Note: the PDK is modified. The flow below ran on IHP SG13G2 with a modified .lib file, in which the cells' delays, pin capacitances and power were randomly rescaled. The results are therefore not those of the original IHP SG13G2. The other PDK files (.lef, .gds, wire RC) are unchanged.

$ cat src/rtl/opcode_pkg.sv
// Shared opcode definitions: two-word opcode nibbles, instruction length predecode
// and the fetch controller state encoding.
package opcode_pkg;

  localparam logic [3:0] OP_JCN = 4'b0001;
  localparam logic [3:0] OP_FIM = 4'b0010;
  localparam logic [3:0] OP_JUN = 4'b0100;
  localparam logic [3:0] OP_JMS = 4'b0101;
  localparam logic [3:0] OP_ISZ = 4'b0111;

  localparam logic [2:0] LEN_ONE = 3'd1;
  localparam logic [2:0] LEN_TWO = 3'd2;

  localparam logic [15:0] STAT_MAX = 16'hFFFF;

  typedef enum logic [1:0] {
    IDLE  = 2'd0,
    START = 2'd1,
    WAIT  = 2'd2,
    ISSUE = 2'd3
  } fetch_ctrl_state_t;

  // FIM and SRC share an opcode nibble; bit 0 of the following nibble separates them.
  function automatic logic [2:0] inst_len_f(input logic [3:0] opcode_nibble,
                                            input logic [3:0] next_nibble);
    logic [2:0] len;
    len = LEN_ONE;
    unique case (opcode_nibble)
      OP_JCN, OP_JUN, OP_JMS, OP_ISZ: len = LEN_TWO;
      OP_FIM:  len = next_nibble[0] ? LEN_ONE : LEN_TWO;
      default: len = LEN_ONE;
    endcase
    return len;
  endfunction

endpackage

$ cat src/rtl/fetch_controller.sv
// Fetch sequencer: owns the fetch PC, drives the Fetcher and hands instructions to the decoder.
// Define FETCH_STATS_EN to add saturating stat_issued / stat_squashed counters.
module fetch_controller
  import opcode_pkg::*;
#(
  parameter logic [11:0] RESET_PC = 12'h000
) (
  input  logic        clk,
  input  logic        reset,
  input  logic        run_en,
  output logic        fetch_start,
  output logic [11:0] fetch_pc,
  output logic [2:0]  fetch_inst_len,
  input  logic        fetch_done,
  output logic        fetch_done_ack,
  input  logic [15:0] fetch_inst,
  input  logic [3:0]  rom_nibble,
  output logic        inst_valid,
  output logic [15:0] inst_word,
  output logic [11:0] inst_pc,
  output logic        inst_two_word,
  input  logic        inst_ready,
  input  logic        redirect_valid,
  input  logic [11:0] redirect_pc,
  output logic [11:0] pc_out,
  output logic        busy
`ifdef FETCH_STATS_EN
  ,
  output logic [15:0] stat_issued,
  output logic [15:0] stat_squashed
`endif
);

  fetch_ctrl_state_t state_q, state_d;
  logic [11:0] pc_q, pc_d;
  logic        squash_q, squash_d;
  logic [15:0] inst_word_q, inst_word_d;
  logic [11:0] inst_pc_q, inst_pc_d;
  logic        inst_two_word_q, inst_two_word_d;

  logic [2:0]  cap_len;
  logic        discard;
  logic        drop;

  // A completed fetch is wrong-path if it was squashed earlier or a redirect lands now.
  assign discard = (state_q == WAIT) && fetch_done && (squash_q || redirect_valid);
  assign drop    = (state_q == ISSUE) && redirect_valid;

  assign cap_len = inst_len_f(fetch_inst[15:12], fetch_inst[11:8]);

  always_comb begin
    state_d         = state_q;
    pc_d            = pc_q;
    squash_d        = squash_q;
    inst_word_d     = inst_word_q;
    inst_pc_d       = inst_pc_q;
    inst_two_word_d = inst_two_word_q;
    fetch_start     = 1'b0;
    fetch_done_ack  = 1'b0;

    unique case (state_q)
      IDLE: begin
        if (run_en) state_d = START;
      end
      START: begin
        fetch_start = 1'b1;
        state_d     = WAIT;
        if (redirect_valid) squash_d = 1'b1;
      end
      WAIT: begin
        if (fetch_done) begin
          fetch_done_ack = 1'b1;
          if (discard) begin
            squash_d = 1'b0;
            state_d  = run_en ? START : IDLE;
          end else begin
            inst_word_d     = fetch_inst;
            inst_pc_d       = pc_q;
            inst_two_word_d = (cap_len == LEN_TWO);
            pc_d            = pc_q + {9'd0, cap_len};
            state_d         = ISSUE;
          end
        end else if (redirect_valid) begin
          squash_d = 1'b1;
        end
      end
      ISSUE: begin
        if (drop) begin
          state_d = START;
        end else if (inst_ready) begin
          state_d = run_en ? START : IDLE;
        end
      end
      default: state_d = IDLE;
    endcase

    // Redirect target wins over any sequential PC advance.
    if (redirect_valid) pc_d = redirect_pc;
  end

  always_ff @(posedge clk or posedge reset) begin
    if (reset) begin
      state_q         <= IDLE;
      pc_q            <= RESET_PC;
      squash_q        <= 1'b0;
      inst_word_q     <= 16'h0000;
      inst_pc_q       <= 12'h000;
      inst_two_word_q <= 1'b0;
    end else begin
      state_q         <= state_d;
      pc_q            <= pc_d;
      squash_q        <= squash_d;
      inst_word_q     <= inst_word_d;
      inst_pc_q       <= inst_pc_d;
      inst_two_word_q <= inst_two_word_d;
    end
  end

  assign fetch_pc       = (state_q == START) ? pc_q : 12'h000;
  assign fetch_inst_len = inst_len_f(fetch_inst[15:12], rom_nibble);
  assign inst_valid     = (state_q == ISSUE);
  assign inst_word      = inst_word_q;
  assign inst_pc        = inst_pc_q;
  assign inst_two_word  = inst_two_word_q;
  assign pc_out         = pc_q;
  assign busy           = (state_q != IDLE);

`ifdef FETCH_STATS_EN
  logic [15:0] stat_issued_q, stat_issued_d;
  logic [15:0] stat_squashed_q, stat_squashed_d;

  always_comb begin
    stat_issued_d   = stat_issued_q;
    stat_squashed_d = stat_squashed_q;
    if (inst_valid && inst_ready && !redirect_valid && (stat_issued_q != STAT_MAX))
      stat_issued_d = stat_issued_q + 16'd1;
    if ((discard || drop) && (stat_squashed_q != STAT_MAX))
      stat_squashed_d = stat_squashed_q + 16'd1;
  end

  always_ff @(posedge clk or posedge reset) begin
    if (reset) begin
      stat_issued_q   <= 16'h0000;
      stat_squashed_q <= 16'h0000;
    end else begin
      stat_issued_q   <= stat_issued_d;
      stat_squashed_q <= stat_squashed_d;
    end
  end

  assign stat_issued   = stat_issued_q;
  assign stat_squashed = stat_squashed_q;
`endif

endmodule
$ cat config.mk
export PLATFORM = ihp-sg13g2
export DESIGN_NAME = fetch_controller
export DESIGN_NICKNAME = d
export VERILOG_FILES = /design/src/rtl/opcode_pkg.sv /design/src/rtl/fetch_controller.sv
export SDC_FILE = /design/constraint.sdc
export NUM_CORES = 1
export LEC_CHECK = 0
export BUFFER_PORTS_ARGS = -buffer_cell sg13g2_buf_1
export CAP_MARGIN = 20
export CORE_MARGIN = 25
export CORE_UTILIZATION = 35
export CTS_BUF_LIST = sg13g2_buf_4 sg13g2_buf_8
export DETAILED_ROUTE_END_ITERATION = 6
export LIB_FILES = /design/modified/sg13g2_stdcell_typ_1p20V_25C.lib
export SLEW_MARGIN = 20
export SYNTH_ARGS = -nofsm -noshare
export SYNTH_HDL_FRONTEND = slang
export SYNTH_SLANG_ARGS = --single-unit
$ cat constraint.sdc
create_clock -name clk -period 2.65 [get_ports clk]
set_input_delay 0.53 -clock clk [delete_from_list [all_inputs] [get_ports clk]]
set_output_delay 0.53 -clock clk [all_outputs]
set_load 0.005 [all_outputs]
$ cat ihp-sg13g2_excerpts/config.mk
# From ihp-sg13g2/config.mk (excerpt)
# The design's config.mk overrides what is set with ?=.
export DONT_USE_CELLS += \
sg13g2_lgcp_1 \
sg13g2_sighold \
sg13g2_slgcp_1 \
sg13g2_dfrbp_2
export MIN_ROUTING_LAYER    ?= Metal2
export MAX_ROUTING_LAYER    ?= Metal5
$ cat ihp-sg13g2_excerpts/tech.lef
# From ihp-sg13g2/lef/sg13g2_tech.lef (excerpt)
LAYER Metal2
  TYPE ROUTING ;
  DIRECTION VERTICAL ;
  PITCH 0.48 ;
  WIDTH 0.20 ;
END Metal2
LAYER Metal3
  TYPE ROUTING ;
  DIRECTION HORIZONTAL ;
  PITCH 0.42 ;
  WIDTH 0.20 ;
END Metal3
LAYER Metal4
  TYPE ROUTING ;
  DIRECTION VERTICAL ;
  PITCH 0.48 ;
  WIDTH 0.20 ;
END Metal4
LAYER Metal5
  TYPE ROUTING ;
  DIRECTION HORIZONTAL ;
  PITCH 0.42 ;
  WIDTH 0.20 ;
END Metal5
# From ihp-sg13g2/lef/sg13g2_stdcell.lef (excerpt)
SITE CoreSite
  CLASS CORE ;
  SIZE 0.48 BY 3.78 ;
END CoreSite
$ cat ihp-sg13g2_excerpts/setRC.tcl
# From ihp-sg13g2/setRC.tcl (excerpt)
# kohm/um and pF/um, for estimates until the routed wires are extracted.
set_layer_rc -layer Metal2 -resistance 2.53519E-03 -capacitance 1.69121E-04
set_layer_rc -layer Metal3 -resistance 1.54329E-03 -capacitance 1.82832E-04
set_layer_rc -layer Metal4 -resistance 6.31424E-04 -capacitance 1.66454E-04
set_layer_rc -layer Metal5 -resistance 6.84051E-04 -capacitance 8.57431E-05
set_wire_rc -signal -resistance 2.07259E-03 -capacitance 1.73072E-04
set_wire_rc -clock -resistance 2.48603E-03 -capacitance 1.44812E-04
$ cat ihp-sg13g2_excerpts/modified/cells.lib
/* Modified .lib (not the original IHP SG13G2 values) */
/* Excerpt of the modified library that the flow read. Cells: for some kinds of gate, the type with
   the most instances after synthesis of the first run. Some cells of the worst setup path after
   layout of the first run are included. Delay tables are given for some arcs of that path, cut to
   the rows and columns near its slews and loads. Of an arc's conditions, only those that set its
   delay on the path are kept. Further tables are examples, with their first few index points only.
   Everything else is left out. */
/* /design/modified/sg13g2_stdcell_typ_1p20V_25C.lib (modified) */
library (sg13g2_stdcell_typ_1p20V_25C) {
  delay_model : table_lookup;
  capacitive_load_unit (1,pf);
  leakage_power_unit : "1pW";
  time_unit : "1ns";
  voltage_unit : "1V";
  nom_voltage : 1.2;
  power_lut_template (POWER_7x7ds1) {
    variable_1 : input_transition_time;
    variable_2 : total_output_net_capacitance;
  }
  lu_table_template (TIMING_DELAY_7x7ds1) {
    variable_1 : input_net_transition;
    variable_2 : total_output_net_capacitance;
  }
  power_lut_template (passive_POWER_7x1ds1) {
    variable_1 : input_transition_time;
  }
  cell (sg13g2_a21o_1) {
    area : 12.7008;
    pin (X) {
      direction : "output";
      function : "((A1*A2)+B1)";
      timing () {
        related_pin : "B1";
        timing_sense : positive_unate;
        timing_type : combinational;
        when : "(A1 * !A2)";
        cell_rise (TIMING_DELAY_7x7ds1) {
          index_1 ("0.0186, 0.0966");
          index_2 ("0.001, 0.0234");
          values ( \
            "0.0380836, 0.085811", \
            "0.062603, 0.111454" \
          );
        }
      }
    }
    pin (A1) {
      direction : "input";
      capacitance : 0.00195666;
      rise_capacitance : 0.00195119;
      fall_capacitance : 0.00196214;
    }
    pin (A2) {
      direction : "input";
      capacitance : 0.00202128;
      rise_capacitance : 0.002053;
      fall_capacitance : 0.00198956;
    }
    pin (B1) {
      direction : "input";
      capacitance : 0.00189477;
      rise_capacitance : 0.00194109;
      fall_capacitance : 0.00184846;
    }
  }
  cell (sg13g2_a21oi_1) {
    area : 9.072;
    cell_leakage_power : 115.622;
    pin (Y) {
      direction : "output";
      function : "!((A1*A2)+B1)";
    }
    pin (A1) {
      direction : "input";
      capacitance : 0.00217002;
      rise_capacitance : 0.00214986;
      fall_capacitance : 0.00219018;
    }
    pin (A2) {
      direction : "input";
      capacitance : 0.00219563;
      rise_capacitance : 0.00222899;
      fall_capacitance : 0.00216228;
    }
    pin (B1) {
      direction : "input";
      capacitance : 0.00207237;
      rise_capacitance : 0.00212314;
      fall_capacitance : 0.00202161;
    }
  }
  cell (sg13g2_and2_1) {
    area : 9.072;
    cell_leakage_power : 108.712;
    pin (X) {
      direction : "output";
      function : "(A*B)";
      timing () {
        related_pin : "A";
        timing_sense : positive_unate;
        timing_type : combinational;
        cell_rise (TIMING_DELAY_7x7ds1) {
          index_1 ("0.0186, 0.0966, 0.174");
          index_2 ("0.001, 0.0234");
          values ( \
            "0.0590048, 0.120223", \
            "0.0876536, 0.149738", \
            "0.106454, 0.169274" \
          );
        }
      }
    }
    pin (A) {
      direction : "input";
      capacitance : 0.0019832;
      rise_capacitance : 0.00198461;
      fall_capacitance : 0.00198178;
    }
    pin (B) {
      direction : "input";
      capacitance : 0.00197817;
      rise_capacitance : 0.00201981;
      fall_capacitance : 0.00193654;
    }
  }
  cell (sg13g2_buf_1) {
    area : 7.2576;
    cell_leakage_power : 91.5631;
    pin (X) {
      direction : "output";
      function : "A";
      timing () {
        related_pin : "A";
        timing_sense : positive_unate;
        timing_type : combinational;
        cell_rise (TIMING_DELAY_7x7ds1) {
          index_1 ("0.0186, 0.0966");
          index_2 ("0.001, 0.0234");
          values ( \
            "0.0432398, 0.100324", \
            "0.0721876, 0.129828" \
          );
        }
      }
    }
    pin (A) {
      direction : "input";
      capacitance : 0.00174281;
      rise_capacitance : 0.0017654;
      fall_capacitance : 0.00172022;
    }
  }
  cell (sg13g2_dfrbpq_1) {
    area : 48.9888;
    cell_leakage_power : 510.516;
    pin (Q) {
      direction : "output";
      function : "IQ";
      timing () {
        related_pin : "CLK";
        timing_sense : non_unate;
        timing_type : rising_edge;
        cell_rise (TIMING_DELAY_7x7ds1) {
          index_1 ("0.0186, 0.0966");
          index_2 ("0.001, 0.0234, 0.039");
          values ( \
            "0.134428, 0.190538, 0.22779", \
            "0.166739, 0.223344, 0.260695" \
          );
        }
      }
    }
    pin (CLK) {
      direction : "input";
      capacitance : 0.00199417;
      rise_capacitance : 0.00213793;
      fall_capacitance : 0.00182645;
      internal_power () {
        rise_power (passive_POWER_7x1ds1) {
          index_1 ("0.0186, 0.0966");
          values ( \
            "0.00905838, 0.00874161" \
          );
        }
      }
    }
    pin (D) {
      direction : "input";
      capacitance : 0.00102213;
      rise_capacitance : 0.00101486;
      fall_capacitance : 0.0010294;
    }
    pin (RESET_B) {
      direction : "input";
      capacitance : 0.0036624;
      rise_capacitance : 0.00366954;
      fall_capacitance : 0.00365643;
    }
    ff (IQ,IQN) {
      clear : "RESET_B'";
      clocked_on : "CLK";
      next_state : "D";
    }
  }
  cell (sg13g2_inv_1) {
    area : 5.4432;
    cell_leakage_power : 51.0326;
    pin (Y) {
      direction : "output";
      function : "!(A)";
      timing () {
        related_pin : "A";
        timing_sense : negative_unate;
        timing_type : combinational;
        cell_rise (TIMING_DELAY_7x7ds1) {
          index_1 ("0.0186, 0.0966");
          index_2 ("0.001, 0.0234");
          values ( \
            "0.0232381, 0.0959335", \
            "0.0450117, 0.143938" \
          );
        }
      }
    }
    pin (A) {
      direction : "input";
      capacitance : 0.00275275;
      rise_capacitance : 0.00280243;
      fall_capacitance : 0.00270308;
    }
  }
  cell (sg13g2_mux2_1) {
    area : 18.144;
    cell_leakage_power : 325.167;
    pin (X) {
      direction : "output";
      function : "(!S*A0)+(S*A1)";
      timing () {
        related_pin : "A0";
        timing_sense : positive_unate;
        timing_type : combinational;
        cell_rise (TIMING_DELAY_7x7ds1) {
          index_1 ("0.0186, 0.0966, 0.174");
          index_2 ("0.001, 0.0234");
          values ( \
            "0.0715415, 0.135491", \
            "0.103701, 0.167952", \
            "0.125585, 0.190644" \
          );
        }
      }
      internal_power () {
        related_pin : "S";
        rise_power (POWER_7x7ds1) {
          index_1 ("0.0186, 0.0966");
          index_2 ("0.001, 0.0234");
          values ( \
            "0.00698911, 0.00728217", \
            "0.00691878, 0.00719698" \
          );
        }
      }
    }
    pin (A0) {
      direction : "input";
      capacitance : 0.0020298;
      rise_capacitance : 0.0020608;
      fall_capacitance : 0.0019988;
    }
    pin (A1) {
      direction : "input";
      capacitance : 0.00210577;
      rise_capacitance : 0.00213664;
      fall_capacitance : 0.00207489;
    }
    pin (S) {
      direction : "input";
      capacitance : 0.00368673;
      rise_capacitance : 0.00372051;
      fall_capacitance : 0.00365294;
    }
  }
  cell (sg13g2_nand2_1) {
    area : 7.2576;
    cell_leakage_power : 70.6837;
    pin (Y) {
      direction : "output";
      function : "!(A*B)";
      timing () {
        related_pin : "A";
        timing_sense : negative_unate;
        timing_type : combinational;
        cell_rise (TIMING_DELAY_7x7ds1) {
          index_1 ("0.0186, 0.0966, 0.174");
          index_2 ("0.001, 0.0234, 0.039");
          values ( \
            "0.0168113, 0.0642766, 0.096271", \
            "0.0323421, 0.0958396, 0.128975", \
            "0.0400927, 0.120848, 0.157941" \
          );
        }
      }
    }
    pin (A) {
      direction : "input";
      capacitance : 0.00253962;
      rise_capacitance : 0.00257632;
      fall_capacitance : 0.00250291;
    }
    pin (B) {
      direction : "input";
      capacitance : 0.00262075;
      rise_capacitance : 0.00272451;
      fall_capacitance : 0.00251698;
    }
  }
  cell (sg13g2_nor2_1) {
    area : 7.2576;
    cell_leakage_power : 67.9973;
    pin (Y) {
      direction : "output";
      function : "!(A+B)";
      timing () {
        related_pin : "A";
        timing_sense : negative_unate;
        timing_type : combinational;
        cell_fall (TIMING_DELAY_7x7ds1) {
          index_1 ("0.0186, 0.0966, 0.174");
          index_2 ("0.001, 0.0234, 0.039");
          values ( \
            "0.0221294, 0.0674604, 0.0979062", \
            "0.0452643, 0.108457, 0.141173", \
            "0.0585314, 0.139608, 0.177805" \
          );
        }
      }
      internal_power () {
        related_pin : "B";
        rise_power (POWER_7x7ds1) {
          index_1 ("0.0186, 0.0966, 0.174");
          index_2 ("0.001, 0.0234, 0.039");
          values ( \
            "0.00223291, 0.00265055, 0.00265306", \
            "0.00214952, 0.00239736, 0.00243286", \
            "0.00230356, 0.00237525, 0.00239428" \
          );
        }
      }
    }
    pin (A) {
      direction : "input";
      capacitance : 0.00231092;
      rise_capacitance : 0.00228926;
      fall_capacitance : 0.00233258;
    }
    pin (B) {
      direction : "input";
      capacitance : 0.00221849;
      rise_capacitance : 0.00227451;
      fall_capacitance : 0.00216246;
    }
  }
  cell (sg13g2_o21ai_1) {
    area : 9.072;
    cell_leakage_power : 165.898;
    pin (Y) {
      direction : "output";
      function : "!((A1+A2)*B1)";
      timing () {
        related_pin : "A1";
        timing_sense : negative_unate;
        timing_type : combinational;
        cell_rise (TIMING_DELAY_7x7ds1) {
          index_1 ("0.0186, 0.0966, 0.174");
          index_2 ("0.001, 0.0234");
          values ( \
            "0.0594889, 0.199028", \
            "0.08486, 0.227868", \
            "0.101357, 0.252551" \
          );
        }
      }
    }
    pin (A1) {
      direction : "input";
      capacitance : 0.00242752;
      rise_capacitance : 0.00249421;
      fall_capacitance : 0.00236082;
    }
    pin (A2) {
      direction : "input";
      capacitance : 0.00240523;
      rise_capacitance : 0.00253983;
      fall_capacitance : 0.00227064;
    }
    pin (B1) {
      direction : "input";
      capacitance : 0.00231093;
      rise_capacitance : 0.00237573;
      fall_capacitance : 0.00224614;
    }
  }
  cell (sg13g2_or2_1) {
    area : 9.072;
    pin (X) {
      direction : "output";
      function : "(A+B)";
      timing () {
        related_pin : "B";
        timing_sense : positive_unate;
        timing_type : combinational;
        cell_fall (TIMING_DELAY_7x7ds1) {
          index_1 ("0.0186, 0.0966");
          index_2 ("0.001, 0.0234");
          values ( \
            "0.0808553, 0.141747", \
            "0.110898, 0.172604" \
          );
        }
      }
    }
    pin (A) {
      direction : "input";
      capacitance : 0.00185156;
      rise_capacitance : 0.00184448;
      fall_capacitance : 0.00185864;
    }
    pin (B) {
      direction : "input";
      capacitance : 0.00172284;
      rise_capacitance : 0.00176172;
      fall_capacitance : 0.00168395;
    }
  }
  cell (sg13g2_or4_1) {
    area : 14.5152;
    cell_leakage_power : 120.386;
    pin (X) {
      direction : "output";
      function : "(A+B+C+D)";
    }
    pin (A) {
      direction : "input";
      capacitance : 0.00194089;
      rise_capacitance : 0.00195076;
      fall_capacitance : 0.00193101;
    }
    pin (B) {
      direction : "input";
      capacitance : 0.00187286;
      rise_capacitance : 0.00189919;
      fall_capacitance : 0.00184654;
    }
    pin (C) {
      direction : "input";
      capacitance : 0.00184829;
      rise_capacitance : 0.00188653;
      fall_capacitance : 0.00181007;
    }
    pin (D) {
      direction : "input";
      capacitance : 0.00178672;
      rise_capacitance : 0.00186493;
      fall_capacitance : 0.00170851;
    }
  }
  cell (sg13g2_tielo) {
    area : 7.2576;
    cell_leakage_power : 38.1797;
    pin (L_LO) {
      direction : "output";
      function : "0";
    }
  }
}
# results with the modified .lib
## Yosys cells after proc, flatten, opt, wreduce, memory -nomap -nowiden

Cells that the tools add are included.

- Register bits: 44
- Output and inout port bits: 60
- Word-level logic and storage cells: 59

- $add $sub $neg: 1
- Eq/ne operators: 14
- Multiplexer cells: 23
- Bitwise operators: 1
- Reduce and logical (&&, ||, !) cells: 14

Operators by type and width:

| cell | count |
|---|---|
| $mux W12 | 5 |
| $mux W2 | 7 |
| $add A12 B3 Y12 | 1 |
| $eq A4 B3 Y1 const B | 3 |
| $reduce_and A3 Y1 | 3 |
| $pmux W2 S2 | 2 |
| $pmux W2 S4 | 1 |
| $reduce_bool A2 Y1 | 4 |
| $mux W1 | 7 |
| $ne A2 B2 Y1 const B | 3 |
| $eq A2 B2 Y1 const B | 2 |
| $eq A4 B1 Y1 const B | 1 |
| $eq A4 B2 Y1 const B | 1 |
| $reduce_or A4 Y1 | 1 |
| $eq A3 B2 Y1 const B | 1 |
| $logic_and A1 B1 Y1 | 3 |
| $ne A3 B1 Y1 const B | 1 |
| $ne A3 B3 Y1 const B | 1 |
| $eq A2 B1 Y1 const B | 1 |
| $logic_not A2 Y1 | 1 |
| $pmux W1 S2 | 1 |
| $reduce_and A2 Y1 | 1 |
| $logic_or A1 B1 Y1 | 1 |
| $not A1 Y1 | 1 |

## Logic depth before layout (Yosys ltp)

Gate-level depths: netlist of the first run.

- Depth in word-level cells: 8
- Mapped depth: 6

## Least setup slack after synthesis of the first run

Ideal clock, no wire load.

- Path kind: input -> output
- Start point: in fetch_inst[14]
- End point: out fetch_inst_len[1]
- Data arrival time: 0.834 ns
- Data required time: 2.120 ns
- Slack: 1.286 ns
- Stages on the path: 5
- Path through: nand2b_1 -> a21o_1 -> nor2_1 -> or2_1 -> inv_1

- Word-level cells in the longest chain between the ends: 3

Ends and longest elaborated chain:

| what | RTL line | RTL |
|---|---|---|
| start, declared | fetch_controller.sv:16 | `input logic [15:0] fetch_inst,` |
| $eq A4 B1 Y1 or $eq A4 B3 Y1 (tied branches) | opcode_pkg.sv:28 | `unique case (opcode_nibble)` |
| $reduce_or A4 Y1 | opcode_pkg.sv:28 |  |
| $pmux W2 S2 (*) | opcode_pkg.sv:28 |  |
| end, declared | fetch_controller.sv:13 | `output logic [2:0] fetch_inst_len,` |

Every way passes the cells marked *; elsewhere a longest branch is shown, timed or not.

## Worst setup path after layout of the first run

Same ends and word-level chain as after synthesis.

## Use of the excerpt's cells after synthesis of the first run

Cells by type:

| cell type | count | total area (sq um) |
|---|---|---|
| dfrbpq_1 | 44 | 2,155.5 |
| mux2_1 | 30 | 544.3 |
| nor2_1 | 17 | 123.4 |
| nand2_1 | 14 | 101.6 |
| a21oi_1 | 12 | 108.9 |
| o21ai_1 | 11 | 99.8 |
| inv_1 | 11 | 59.9 |
| and2_1 | 7 | 63.5 |
| buf_1 | 7 | 50.8 |
| or4_1 | 4 | 58.1 |
| or2_1 | 4 | 36.3 |
| a21o_1 | 2 | 25.4 |
| tielo | 1 | 7.3 |
| types not in the excerpt (12) | 59 | 603.9 |
| all cells | 223 | 4,038.6 |

## Slew, load and delay along the final worst setup path of the first run

Extracted parasitics: loads include the wires, and delays are computed at the effective capacitance, not at the whole load.

- Path kind: input -> output
- Arrival at the input port: 0.5300 ns

Arcs:

| cell type | timing arc | transitions | wire delay to the input (ns) | slew at the input (ns) | output load (pF) | arc delay (ns) | output arrival (ns) |
|---|---|---|---|---|---|---|---|
| buf_1 | A->X | rise->rise | 0.0000 | 0.0001 | 0.0141 | 0.0695 | 0.5996 |
| nor2b_1 | B_N->Y | rise->rise | 0.0002 | 0.0563 | 0.0080 | 0.1137 | 0.7134 |
| a21o_1 | B1->X | rise->rise | 0.0001 | 0.0749 | 0.0142 | 0.0844 | 0.7979 |
| nor2_1 | A->Y | rise->fall | 0.0000 | 0.0506 | 0.0023 | 0.0346 | 0.8326 |
| or2_1 | B->X | fall->fall | 0.0000 | 0.0219 | 0.0055 | 0.0943 | 0.9269 |
| inv_1 | A->Y | fall->rise | 0.0000 | 0.0322 | 0.0023 | 0.0314 | 0.9583 |
| buf_1 | A->X | rise->rise | 0.0000 | 0.0227 | 0.0102 | 0.0680 | 1.0264 |

- Data arrival time: 1.0265 ns
- Data required time: 2.1200 ns
- Slack: 1.0935 ns

# results with the modified .lib
==> results.tsv, run 1 <==
stage	metric	value	unit
worst_setup_path	CP cell instances	buf_1, nor2b_1, a21o_1, nor2_1, or2_1, inv_1, buf_1	
synth	Synth Instances	223	
sta	fmax	642	MHz
detailed_routing	drt drc	0	
worst_setup_path	crit path kind	input port to output pin	
sta	Final Hold Vio Count	0	
detailed_routing	detailed-route via count	1937	
power	Power Density	388	nW/µm²
sta	Final period util	58.7	%
floorplan	tap cells	0	
worst_setup_path	slowest stage delay, CP	0.11	ns
detailed_routing	number of routed nets with antenna violations	0	
clock_network	post-CTS setup buffers	0	
floorplan	Core Box Area	11300	µm²
worst_setup_path	WP data required	2.12	ns
clock_network	number of buffers created by CTS	9	
place	IO buf count	93	
grt	gr ovfl total	0	
sta	minimum clock period	1.56	ns
worst_setup_path	Worst EP arrival	1.03	ns
synth	top cells by area, synth	dfrbpq_1, mux2_1, nor3_1, nor2_1, a21oi_1	
worst_setup_path	Slowest-stage cell, CP	nor2b_1	
clock_network	Clock Sinks	44	
grt	initial antenna violation count	0	
detailed_routing	Metal2 wire length	5280	µm
grt	number of global-route vias before repair	1992	
worst_setup_path	cell repeated most along the worst path	buf_1	
place	gpl congestion	0.547	
place	Post-DP HPWL	7930	µm
worst_setup_path	worst-path fanout max	4	
synth	register area share after synthesis	53.4	%
synth	Synth top area share	53.4	%
floorplan	Die Ht	157	µm
grt	gr usage total	5.43	%
worst_setup_path	Worst R2R Start	state_q[1]	
floorplan	I/O Pins	98	
finish	final net count	373	
sta	final worst setup slack	1.09	ns
clock_network	Clk Latency, worst-skew pair	0.19	ns
synth	#FFs+latches synth	44	
clock_network	post-CTS sizing	0	
sta	RSZ-0062 raised after global routing	false	
detailed_routing	WL final	9700	µm
power	IR Drop Worst-Case VDD	3.28	mV
clock_network	worst-case clock buffer depth	2	
floorplan	Starting Density	35.8	%
min_path	Hold Crit Class	flip-flop to flip-flop	
clock_network	TritonCTS clock tree	built	
detailed_routing	Metal3 wire length	4260	µm
sta	pins over their fanout limit	0	
synth	area leader, netlist	dfrbpq_1	
power	total power	1900	µW
sta	skew final	0.00294	ns
grt	largest net degree at the start of global routing	9	
sta	Slew headroom	87.0	%
finish	P&R area growth vs syn	21.5	%
synth	Mapped Area	4040	µm²
sta	final setup violation count	0	
sta	Max Slew Vio Count	0	
floorplan	Die X	157	µm
clock_network	H-tree depth	3	
clock_network	Root Buffer Master	buf_4	
floorplan	die footprint	24800	µm²
worst_setup_path	crit end category	output pin	
floorplan	Cell Rows	28	
grt	first-pass GRT wire length	14300	µm
sta	final setup TNS	0	ns
synth	Synth Flop Type	dfrbpq_1	
synth	Synth warnings	1	
worst_setup_path	Worst Setup SP	fetch_inst[14]	
finish	share of cells above drive strength 1	3.26	%
synth	most frequent cells after synthesis	dfrbpq_1, mux2_1, nor2_1	
synth	Net Count, Synth	261	
synth	Yosys cell types	25	
detailed_routing	WL/cell	28.8	µm
synth	syn_area_per_cell	18.1	µm²
detailed_routing	WL Metal4	162	µm
sta	worst-margin pin slew	0.325	ns
status	outcome	finished, final reports clean	
synth	most common cell in the synthesized netlist	dfrbpq_1	
finish	Antenna Cells	0	
detailed_routing	via density per instance	5.75	
power	P_leak	0.294	µW
run	Max-Cap Viols	0	
detailed_routing	1st-iter DRT viols	70	
detailed_routing	First-pass DRT Iterations	4	
clock_network	clock slew at reported path FFs	0.04	ns
worst_setup_path	Worst setup SP type	input port	
min_path	HP Start	squash_q	
clock_network	CTS Hold Buffers Added	0	
place	DP Worst Slack	0.954	ns
==> path summary, 6_finish.rpt <==
check	endpoint	cells past startpoint	slack, ns
max	fetch_inst_len[1]	7	1.09
min	squash_q	2	0.25
max reg2reg	inst_word[4]	5	1.36
min reg2reg	squash_q	2	0.25
max in group asynchronous	inst_word[7]	5	1.46
min in group asynchronous	inst_word[12]	2	0.66
==> worst max-delay path: cells and delay by family <==
family / cells / cell delay (ns)
and+or+nand+nor: 3 / 0.23
buffers and inverters: 3 / 0.17
AOI/OAI and AO/OA: 1 / 0.08
==> cells by family after synthesis <==
logic type / share of synthesized area, %
buf+inv: 3.77
simple gates: 21.2
mux: 13.5
other cells: 0.180
compound gates: 8.04
flops: 53.4
==> per-layer routing <==
layer / GRT usage [%] / share of wire [%]
Metal2: 14.0 / 54
Metal3: 8.29 / 44
Metal4: 0.151 / 1.7
Metal5: 0 / 0
==> registers in the layout, summed over array words and instances (netlist names) <==
| name | count |
|---|---|
| inst_word | 16 |
| squash_q | 1 |
| inst_pc | 12 |
| state_q | 2 |
| inst_two_word | 1 |
| pc_out | 12 |
==> report_power, final <==
part	switching, µW	internal (µW)
combinational	220	285
clock	134	168
sequential	83.0	1010
total	437	1470
==> layout make-up <==
class	instances	area, µm²
Timing Repair Buffer	111	807
Clock buffer	9	131
Sequential cell	44	2160
Multi-Input combinational cell	157	1720
Tie cell	1	7.26
Inverter	11	59.9
Fill cell	706	6370
Clock inverter	4	21.8
==> stage by stage <==
| stage | std cells | hold slack (ns) | area, µm² | util (%) |
|---|---|---|---|---|
| 2_1_floorplan | 223 | 0.224 | 4040 | - |
| 3_3_place_gp | 324 | 0.239 | 4750 | 42.1 |
| 3_5_place_dp | 324 | 0.240 | 4750 | 42.1 |
| 4_1_cts | 337 | 0.250 | 4910 | 43.5 |
| 5_1_grt | 337 | 0.275 | 4910 | 43.5 |
| 6_report | 337 | 0.252 | 4910 | 43.5 |
==> cells in the final DEF, fill, tap and decap left out <==
cell type and count:
dfrbpq_1 44, and3_1 1, a221oi_1 1, a22oi_1 7
inv_1 15, nand3_1 8, buf_4 9, or4_1 4
nor4_2 1, buf_1 110, o21ai_1 11, nor3_1 16
nand2_1 14, or2_1 4, and2_1 7, nor2_1 17
a21o_1 2, mux2_1 30, nand3b_1 5, nor2b_1 12
buf_2 1, tielo 1, nand2b_1 4, nand4_1 1
a21oi_1 12
(Power assumes the default switching activity.)
==> run 2, diff against run 1 <==
--- a/config.mk
+++ b/config.mk
@@ -5,6 +5,7 @@
 export SDC_FILE = /design/constraint.sdc
 export NUM_CORES = 1
 export LEC_CHECK = 0
+export ABC_AREA = 1
 export BUFFER_PORTS_ARGS = -buffer_cell sg13g2_buf_1
 export CAP_MARGIN = 20
 export CORE_MARGIN = 25
==> constraint.sdc (replaced) <==
create_clock -name clk -period 1.45 [get_ports clk]
set_input_delay 0.29 -clock clk [delete_from_list [all_inputs] [get_ports clk]]
set_output_delay 0.29 -clock clk [all_outputs]
set_load 0.005 [all_outputs]
# results with the modified .lib
==> run 2 against run 1 <==
  * Clock power increased by 77%
  * Sequential share of layout area rose by 1.7 points
  * Via count fell by 2.9%
  * Clock skew is 0.0015 ns higher
  * Largest power group unchanged
  * First-iteration DRC count increased by 11%
  * Non-clock buffer count rose by 4
  * Sequential power rose by 83%
  * Synthesized cell count increased by 4.0%
  * Clock-buffer cell count stayed put
  * Combinational power increased by 93%
  * Area after synthesis is 5.2% lower
==> results.tsv, run 2 <==
stage	metric	value	unit	change
synth	post-synthesis mux area share	6.16	%	was 13.5%
grt	largest net degree at the start of global routing	9		unchanged
synth	post-synthesis simple-gate area fraction	18.9	%	was 21.2%
synth	Synth warnings	1		unchanged
power	IR Drop Worst-Case VDD	8.08	mV	was 3.28 mV
place	IO buf count	93		unchanged
clock_network	TritonCTS clock tree	built		unchanged
sta	Final period util	80.9	%	
sta	Max Slew Vio Count	0		unchanged
synth	Net Count, Synth	270		was 261
clock_network	post-CTS sizing	0		unchanged
synth	#FFs+latches synth	44		unchanged
clock_network	worst-case clock buffer depth	2		unchanged
synth	XOR/XNOR share of the synthesized area	0.758	%	was 0%
synth	Synth top area share	56.3	%	was 53.4%
sta	final worst setup slack	0.277	ns	was 1.09 ns
sta	minimum clock period	1.17	ns	
worst_setup_path	worst r2r dst	inst_pc[3]		was inst_word[4]
place	DP Worst Slack	0.166	ns	was 0.954 ns
sta	RSZ-0062 raised after global routing	false		unchanged
worst_setup_path	Worst setup SP type	flip-flop		was input port
clock_network	clock slew at reported path FFs	0.03	ns	was 0.04 ns
min_path	Hold Path End	inst_pc[6]		was squash_q
worst_setup_path	Slowest-stage cell, CP	dfrbpq_1		was nor2b_1
worst_setup_path	family with the most delay on the worst path	buffers and inverters		was simple AND/OR/NAND/NOR gates
floorplan	Die X	155	µm	was 157 µm
sta	Slew headroom	93.2	%	was 87.0%
floorplan	tap cells	0		unchanged
worst_setup_path	worst-path fanout max	8		was 4
finish	final net count	386		was 373
clock_network	Clock Sinks	44		unchanged
synth	Yosys cell types	23		was 25
clock_network	CTS Hold Buffers Added	0		unchanged
worst_setup_path	worst reg-to-reg setup slack	0.35	ns	was 1.36 ns
power	Power Density	746	nW/µm²	was 388 nW/µm²
detailed_routing	via density per instance	5.37		was 5.75
power	P_leak	0.272	µW	was 0.294 µW
clock_network	Root Buffer Master	buf_4		unchanged
detailed_routing	detailed-route via count	1881		was 1937
floorplan	die footprint	23900	µm²	was 24800 µm²
finish	Antenna Cells	0		unchanged
detailed_routing	First-pass DRT Iterations	4		unchanged
floorplan	I/O Pins	98		unchanged
status	outcome	finished, final reports clean		unchanged
worst_setup_path	crit end category	output pin		unchanged
sta	skew final	0.00447	ns	was 0.00294 ns
worst_setup_path	WP buf/inv	4		was 3
finish	# fillers	653		was 706
finish	share of cells above drive strength 1	6.00	%	was 3.26%
worst_setup_path	WP data required	1.16	ns	was 2.12 ns
worst_setup_path	CP cell instances	inv_1, nor2_2, inv_2, buf_1, nor2_1, buf_1		was buf_1, nor2b_1, a21o_1, nor2_1, or2_1, inv_1, buf_1
finish	commonest non-fill, non-tap cells in the layout	buf_1, nand2_1, dfrbpq_1, inv_1, nor2_1		was buf_1, dfrbpq_1, mux2_1, nor2_1, nor3_1
synth	Synth Instances	232		was 223
synth	largest family of logic cells by synthesized area	simple AND/OR/NAND/NOR gates		unchanged
worst_setup_path	cell repeated most along the worst path	buf_1		unchanged
synth	most common cell in the synthesized netlist	nand2_1		was dfrbpq_1
sta	final setup violation count	0		unchanged
synth	Mapped Area	3830	µm²	was 4040 µm²
finish	P&R area growth vs syn	23.3	%	was 21.5%
detailed_routing	WL/cell	25.7	µm	was 28.8 µm
place	Post-DP HPWL	7500	µm	was 7930 µm
grt	gr usage total	5.39	%	was 5.43%
worst_setup_path	Worst R2R Start	state_q[1]		unchanged
synth	post-synthesis compound-gate area fraction	10.3	%	was 8.04%
run	Max-Cap Viols	0		unchanged
min_path	HP Start	inst_pc[6]		was squash_q
floorplan	Cell Rows	27		was 28
floorplan	Starting Density	36.2	%	was 35.8%
worst_setup_path	R2R depth	9		was 5
sta	hold slack final	0.230	ns	was 0.252 ns
detailed_routing	1st-iter DRT viols	78		was 70
clock_network	Clk Latency, worst-skew pair	0.19	ns	about the same
worst_setup_path	crit path kind	flip-flop to output pin		was input port to output pin
synth	register area share after synthesis	56.3	%	was 53.4%
min_path	Hold Crit Class	flip-flop to flip-flop		unchanged
worst_setup_path	Worst EP arrival	0.88	ns	was 1.03 ns
detailed_routing	number of routed nets with antenna violations	0		unchanged
worst_setup_path	slowest stage delay, CP	0.18	ns	was 0.11 ns
sta	fmax	852	MHz	
finish	max reg flops	16		unchanged
floorplan	Die Ht	155	µm	was 157 µm
min_path	Worst Hold Path Cells	2		unchanged
sta	pins over their fanout limit	0		unchanged
detailed_routing	drt drc	0		unchanged
sta	Final Hold Vio Count	0		unchanged
grt	number of global-route vias before repair	2040		was 1992
grt	gr ovfl total	0		unchanged
synth	Synth Flop Type	dfrbpq_1		unchanged
synth	most frequent cells after synthesis	nand2_1, dfrbpq_1, inv_1		was dfrbpq_1, mux2_1, nor2_1
clock_network	number of buffers created by CTS	9		unchanged
detailed_routing	WL final	9010	µm	was 9700 µm
clock_network	post-CTS setup buffers	0		unchanged
floorplan	Core Box Area	10600	µm²	was 11300 µm²
synth	area leader, netlist	dfrbpq_1		unchanged
clock_network	H-tree depth	3		unchanged
grt	initial antenna violation count	0		unchanged
place	gpl congestion	0.543		was 0.547
sta	worst-margin pin slew	0.170	ns	was 0.325 ns
finish	commonest non-fill, non-tap cell in the layout	buf_1		unchanged
synth	syn_area_per_cell	16.5	µm²	was 18.1 µm²
grt	first-pass GRT wire length	13900	µm	was 14300 µm
synth	top cells by area, synth	dfrbpq_1, nand2_1, mux2_1, o21ai_1, nor2_1		was dfrbpq_1, mux2_1, nor3_1, nor2_1, a21oi_1
sta	final setup TNS	0	ns	unchanged
==> run 2: cell types whose count changed after synthesis, sizes merged, moves of 5 or more <==
cell / previous run / this run
nand2: 14 / 48
a22oi: 7 / 12
and2: 7 / 1
mux2: 30 / 13
nor2b: 12 / 2
a21oi: 12 / 7
nor3: 16 / 1
inv: 11 / 29
o21ai: 11 / 22
nor2: 17 / 26
nand3b: 5 / 0
==> run 2: how the worst max path moves through the flow <==
| stage | cells after the start | start | endpoint |
|---|---|---|---|
| after floorplan | 1 | reset | inst_pc[0] |
| after global placement | 13 | fetch_inst[13] | pc_out[11] |
| after detailed placement | 13 | fetch_inst[13] | pc_out[11] |
| after CTS | 6 | state_q[0] | fetch_pc[4] |
| after global routing | 6 | state_q[0] | fetch_pc[4] |
| final | 6 | state_q[0] | fetch_pc[6] |
==> run 2: per-stage QoR <==
step / area [µm²] / total power, µW / util [%] / instances
finish: 4720 / 3520 / 44.6 / 350
global route: 4720 / 3810 / 44.6 / 350
CTS: 4710 / 3590 / 44.5 / 350
detailed placement: 4560 / 3040 / 43.1 / 337
global placement: 4560 / 3010 / 43.1 / 337
floorplan: 3830 / 2470 / - / 232
==> run 2: area by class of cell <==
class                      instances  area, µm²  share of cell area, %
clock inverter                     4       21.8                  0.461
timing repair buffer             115        838                   17.8
clock buffer                       9        131                   2.77
multi-input combinational        148       1390                   29.4
tie                                1       7.26                  0.154
inverter                          29        180                   3.81
sequential                        44       2160                   45.7
==> run 2: routing by layer <==
| metal | global-route usage (%) | share of wire [%] | wire (µm) |
|---|---|---|---|
| Metal5 | 0 | 0 | 0 |
| Metal4 | 0 | 1.6 | 147 |
| Metal3 | 8.88 | 48 | 4310 |
| Metal2 | 13.2 | 51 | 4550 |
==> run 2: cells by family (layout without fill, tap and decap cells) <==
group | after synthesis | count (layout)
simple gates | 92 | 92
flops | 44 | 44
compound gates | 41 | 41
buf+inv | 39 | 157
mux | 13 | 13
xor+xnor | 2 | 2
other cells | 1 | 1
==> run 2: power by group <==
group,internal [µW],switching [µW],total [µW]
sequential,1870,138,2010
clock,307,228,535
combinational,498,477,975
total,2680,843,3520
==> run 2: worst reg2reg max path: stages (launching register included) <==
cell and delay (ns):
dfrbpq_1 0.17, inv_1 0.06, nor2_1 0.07, inv_1 0.06, nor2_1 0.07, nand2_1 0.11
buf_1 0.16, buf_1 0.15, buf_1 0.09, o21ai_1 0.06
==> run 3, diff against run 2 <==
==> constraint.sdc (replaced) <==
create_clock -name clk -period 1.2 [get_ports clk]
set_input_delay 0.24 -clock clk [delete_from_list [all_inputs] [get_ports clk]]
set_output_delay 0.24 -clock clk [all_outputs]
set_load 0.005 [all_outputs]
# results with the modified .lib
==> run 3 against run 2 <==
  * Cell area grew 0.85%
  * Critical path type unchanged
  * Critical path depth is the same
  * Final cell count grew 1.1%
  * Sequential cell count is the same
  * Via count shrank 0.53%
  * Setup slack lost 0.12 ns
  * Sequential share of layout area shrank 0.38 points
  * Routed wire length grew 0.97%
==> results.tsv, run 3 (same netlist as run 2, synthesis figures left out) <==
stage	metric	value	unit	change
status	outcome	finished, final reports clean		unchanged
sta	Slew headroom	89.4	%	was 93.2%
power	Logic pwr share	28.0	%	was 27.7%
detailed_routing	1st-iter DRT viols	89		was 78
sta	pins over their fanout limit	0		unchanged
detailed_routing	WL final	9100	µm	was 9010 µm
sta	worst-margin pin slew	0.267	ns	was 0.170 ns
detailed_routing	drt drc	0		unchanged
worst_setup_path	Worst setup SP type	flip-flop		unchanged
floorplan	Core Box Area	10600	µm²	unchanged
clock_network	Clk Latency, worst-skew pair	0.18	ns	was 0.19 ns
place	IO buf count	93		unchanged
finish	Finished Cell Area	4760	µm²	was 4720 µm²
floorplan	Die X	155	µm	unchanged
clock_network	worst-case clock buffer depth	2		unchanged
clock_network	Clock Sinks	44		unchanged
worst_setup_path	Worst EP arrival	0.81	ns	was 0.88 ns
detailed_routing	via density per instance	5.29		was 5.37
clock_network	number of buffers created by CTS	9		unchanged
run	Max-Cap Viols	0		unchanged
power	Cell Int Power	3250	µW	was 2680 µW
finish	P&R area growth vs syn	24.3	%	was 23.3%
power	IR Drop Worst-Case VDD	7.95	mV	was 8.08 mV
detailed_routing	WL Metal4	76	µm	was 147 µm
finish	Antenna Cells	0		unchanged
detailed_routing	Metal3 wire length	4270	µm	was 4310 µm
power	P_leak	0.269	µW	was 0.272 µW
power	Power Density	896	nW/µm²	was 746 nW/µm²
sta	final setup violation count	0		unchanged
worst_setup_path	crit end category	output pin		unchanged
detailed_routing	detailed-route via count	1871		was 1881
worst_setup_path	worst-path fanout max	8		unchanged
grt	initial antenna violation count	0		unchanged
finish	Seq. cell area	2160	µm²	unchanged
detailed_routing	number of routed nets with antenna violations	0		unchanged
clock_network	Root Buffer Master	buf_4		unchanged
grt	gr usage total	5.31	%	was 5.39%
clock_network	clock slew at reported path FFs	0.04	ns	was 0.03 ns
place	Post-DP HPWL	7590	µm	was 7500 µm
power	sw power	1010	µW	was 843 µW
finish	final net count	390		was 386
sta	Max Slew Vio Count	0		unchanged
place	gpl congestion	0.545		was 0.543
finish	max reg flops	16		unchanged
sta	minimum clock period	1.05	ns	
finish	share of cells above drive strength 1	7.34	%	was 6.00%
clock_network	H-tree depth	3		unchanged
min_path	Hold Crit Class	input port to flip-flop		was flip-flop to flip-flop
detailed_routing	WL/cell	25.7	µm	about the same
power	Clk network pwr share	14.9	%	was 15.2%
grt	gr ovfl total	0		unchanged
grt	first-pass GRT wire length	13800	µm	was 13900 µm
power	switch share	23.7	%	was 23.9%
sta	final setup TNS	0	ns	unchanged
worst_setup_path	WP data required	0.96	ns	was 1.16 ns
sta	Final Hold Vio Count	0		unchanged
detailed_routing	First-pass DRT Iterations	4		unchanged
floorplan	I/O Pins	98		unchanged
sta	Final period util	87.3	%	
place	Placed Area	4590	µm²	was 4560 µm²
worst_setup_path	crit path kind	flip-flop to output pin		unchanged
detailed_routing	Metal2 wire length	4750	µm	was 4550 µm
power	sequential share of power	57.1	%	about the same
sta	skew final	0.00230	ns	was 0.00447 ns
sta	fmax	954	MHz	
grt	largest net degree at the start of global routing	9		unchanged
floorplan	die footprint	23900	µm²	unchanged
grt	number of global-route vias before repair	1968		was 2040
floorplan	tap cells	0		unchanged
finish	commonest non-fill, non-tap cells in the layout	buf_1, nand2_1, dfrbpq_1, inv_1, nor2_1		unchanged
floorplan	Cell Rows	27		unchanged
finish	area occupied by multi-input gates	1390	µm²	about the same
floorplan	Starting Density	36.2	%	unchanged
floorplan	Die Ht	155	µm	unchanged
sta	RSZ-0062 raised after global routing	false		unchanged
finish	# fillers	663		was 653
clock_network	TritonCTS clock tree	built		unchanged
finish	commonest non-fill, non-tap cell in the layout	buf_1		unchanged
==> run 3: critical path, stage by stage, from the launching register on <==
cell and delay (ns):
dfrbpq_1 0.17, inv_1 0.06, nor2_2 0.09, inv_1 0.06, buf_2 0.11, nor2_1 0.06, buf_1 0.08
==> run 3: per-layer routing <==
| metal | GRT usage [%] | share of wire (%) | up-vias |
|---|---|---|---|
| Metal5 | 0 | 0 | - |
| Metal4 | 0 | 0.84 | 0 |
| Metal3 | 8.41 | 47 | 16 |
| Metal2 | 13.4 | 52 | 820 |
| Metal1 | - | - | 1035 |
==> run 3: worst paths after layout <==
| kind | from | to | slack (ns) | depth (start not counted) |
|---|---|---|---|---|
| min reg2reg | inst_pc[5] | inst_pc[5] | 0.23 | 2 |
| min | redirect_pc[3] | pc_out[3] | 0.21 | 3 |
| min in group asynchronous | reset | inst_word[0] | 0.33 | 2 |
| max in group asynchronous | reset | state_q[1] | 0.59 | 4 |
| max reg2reg | state_q[1] | inst_word[14] | 0.18 | 9 |
| max | state_q[0] | fetch_pc[4] | 0.15 | 6 |
==> run 3: cell type report <==
type                    count  share of cell area (%)
flip-flops and latches     44                    45.3
clock buffers               9                    2.74
inverters                  29                    3.74
clock inverters             4                   0.457
tie cells                   1                   0.152
multi-input cells         148                    29.2
repair buffers            119                    18.4
==> run 3: power by group through the flow <==
stage	clock network, µW	logic, µW	registers, µW
after global routing	721	1400	2490
after floorplan	0	540	2450
after global placement	0	1220	2440
after CTS	663	1230	2440
after detailed placement	0	1220	2460
final	636	1190	2430
==> run 3: through the flow <==
stage	hold WS (ns)	std cells	worst slack [ns]	util, %	total power [µW]
3_3_place_gp	0.223	341	0.0173	43.4	3650
6_report	0.214	354	0.152	45.0	4260
2_1_floorplan	0.223	232	0.173	-	2990
3_5_place_dp	0.225	341	0.0108	43.4	3680
5_1_grt	0.195	354	0.0201	45.0	4610
4_1_cts	0.205	354	0.0212	44.9	4340
==> run 3: timing repair <==
item,4_1_cts,5_1_grt
setup buffers,0,0
hold endpoints to repair,0,0
setup endpoints to repair,0,28
hold buffers,0,0
resized for setup,0,5
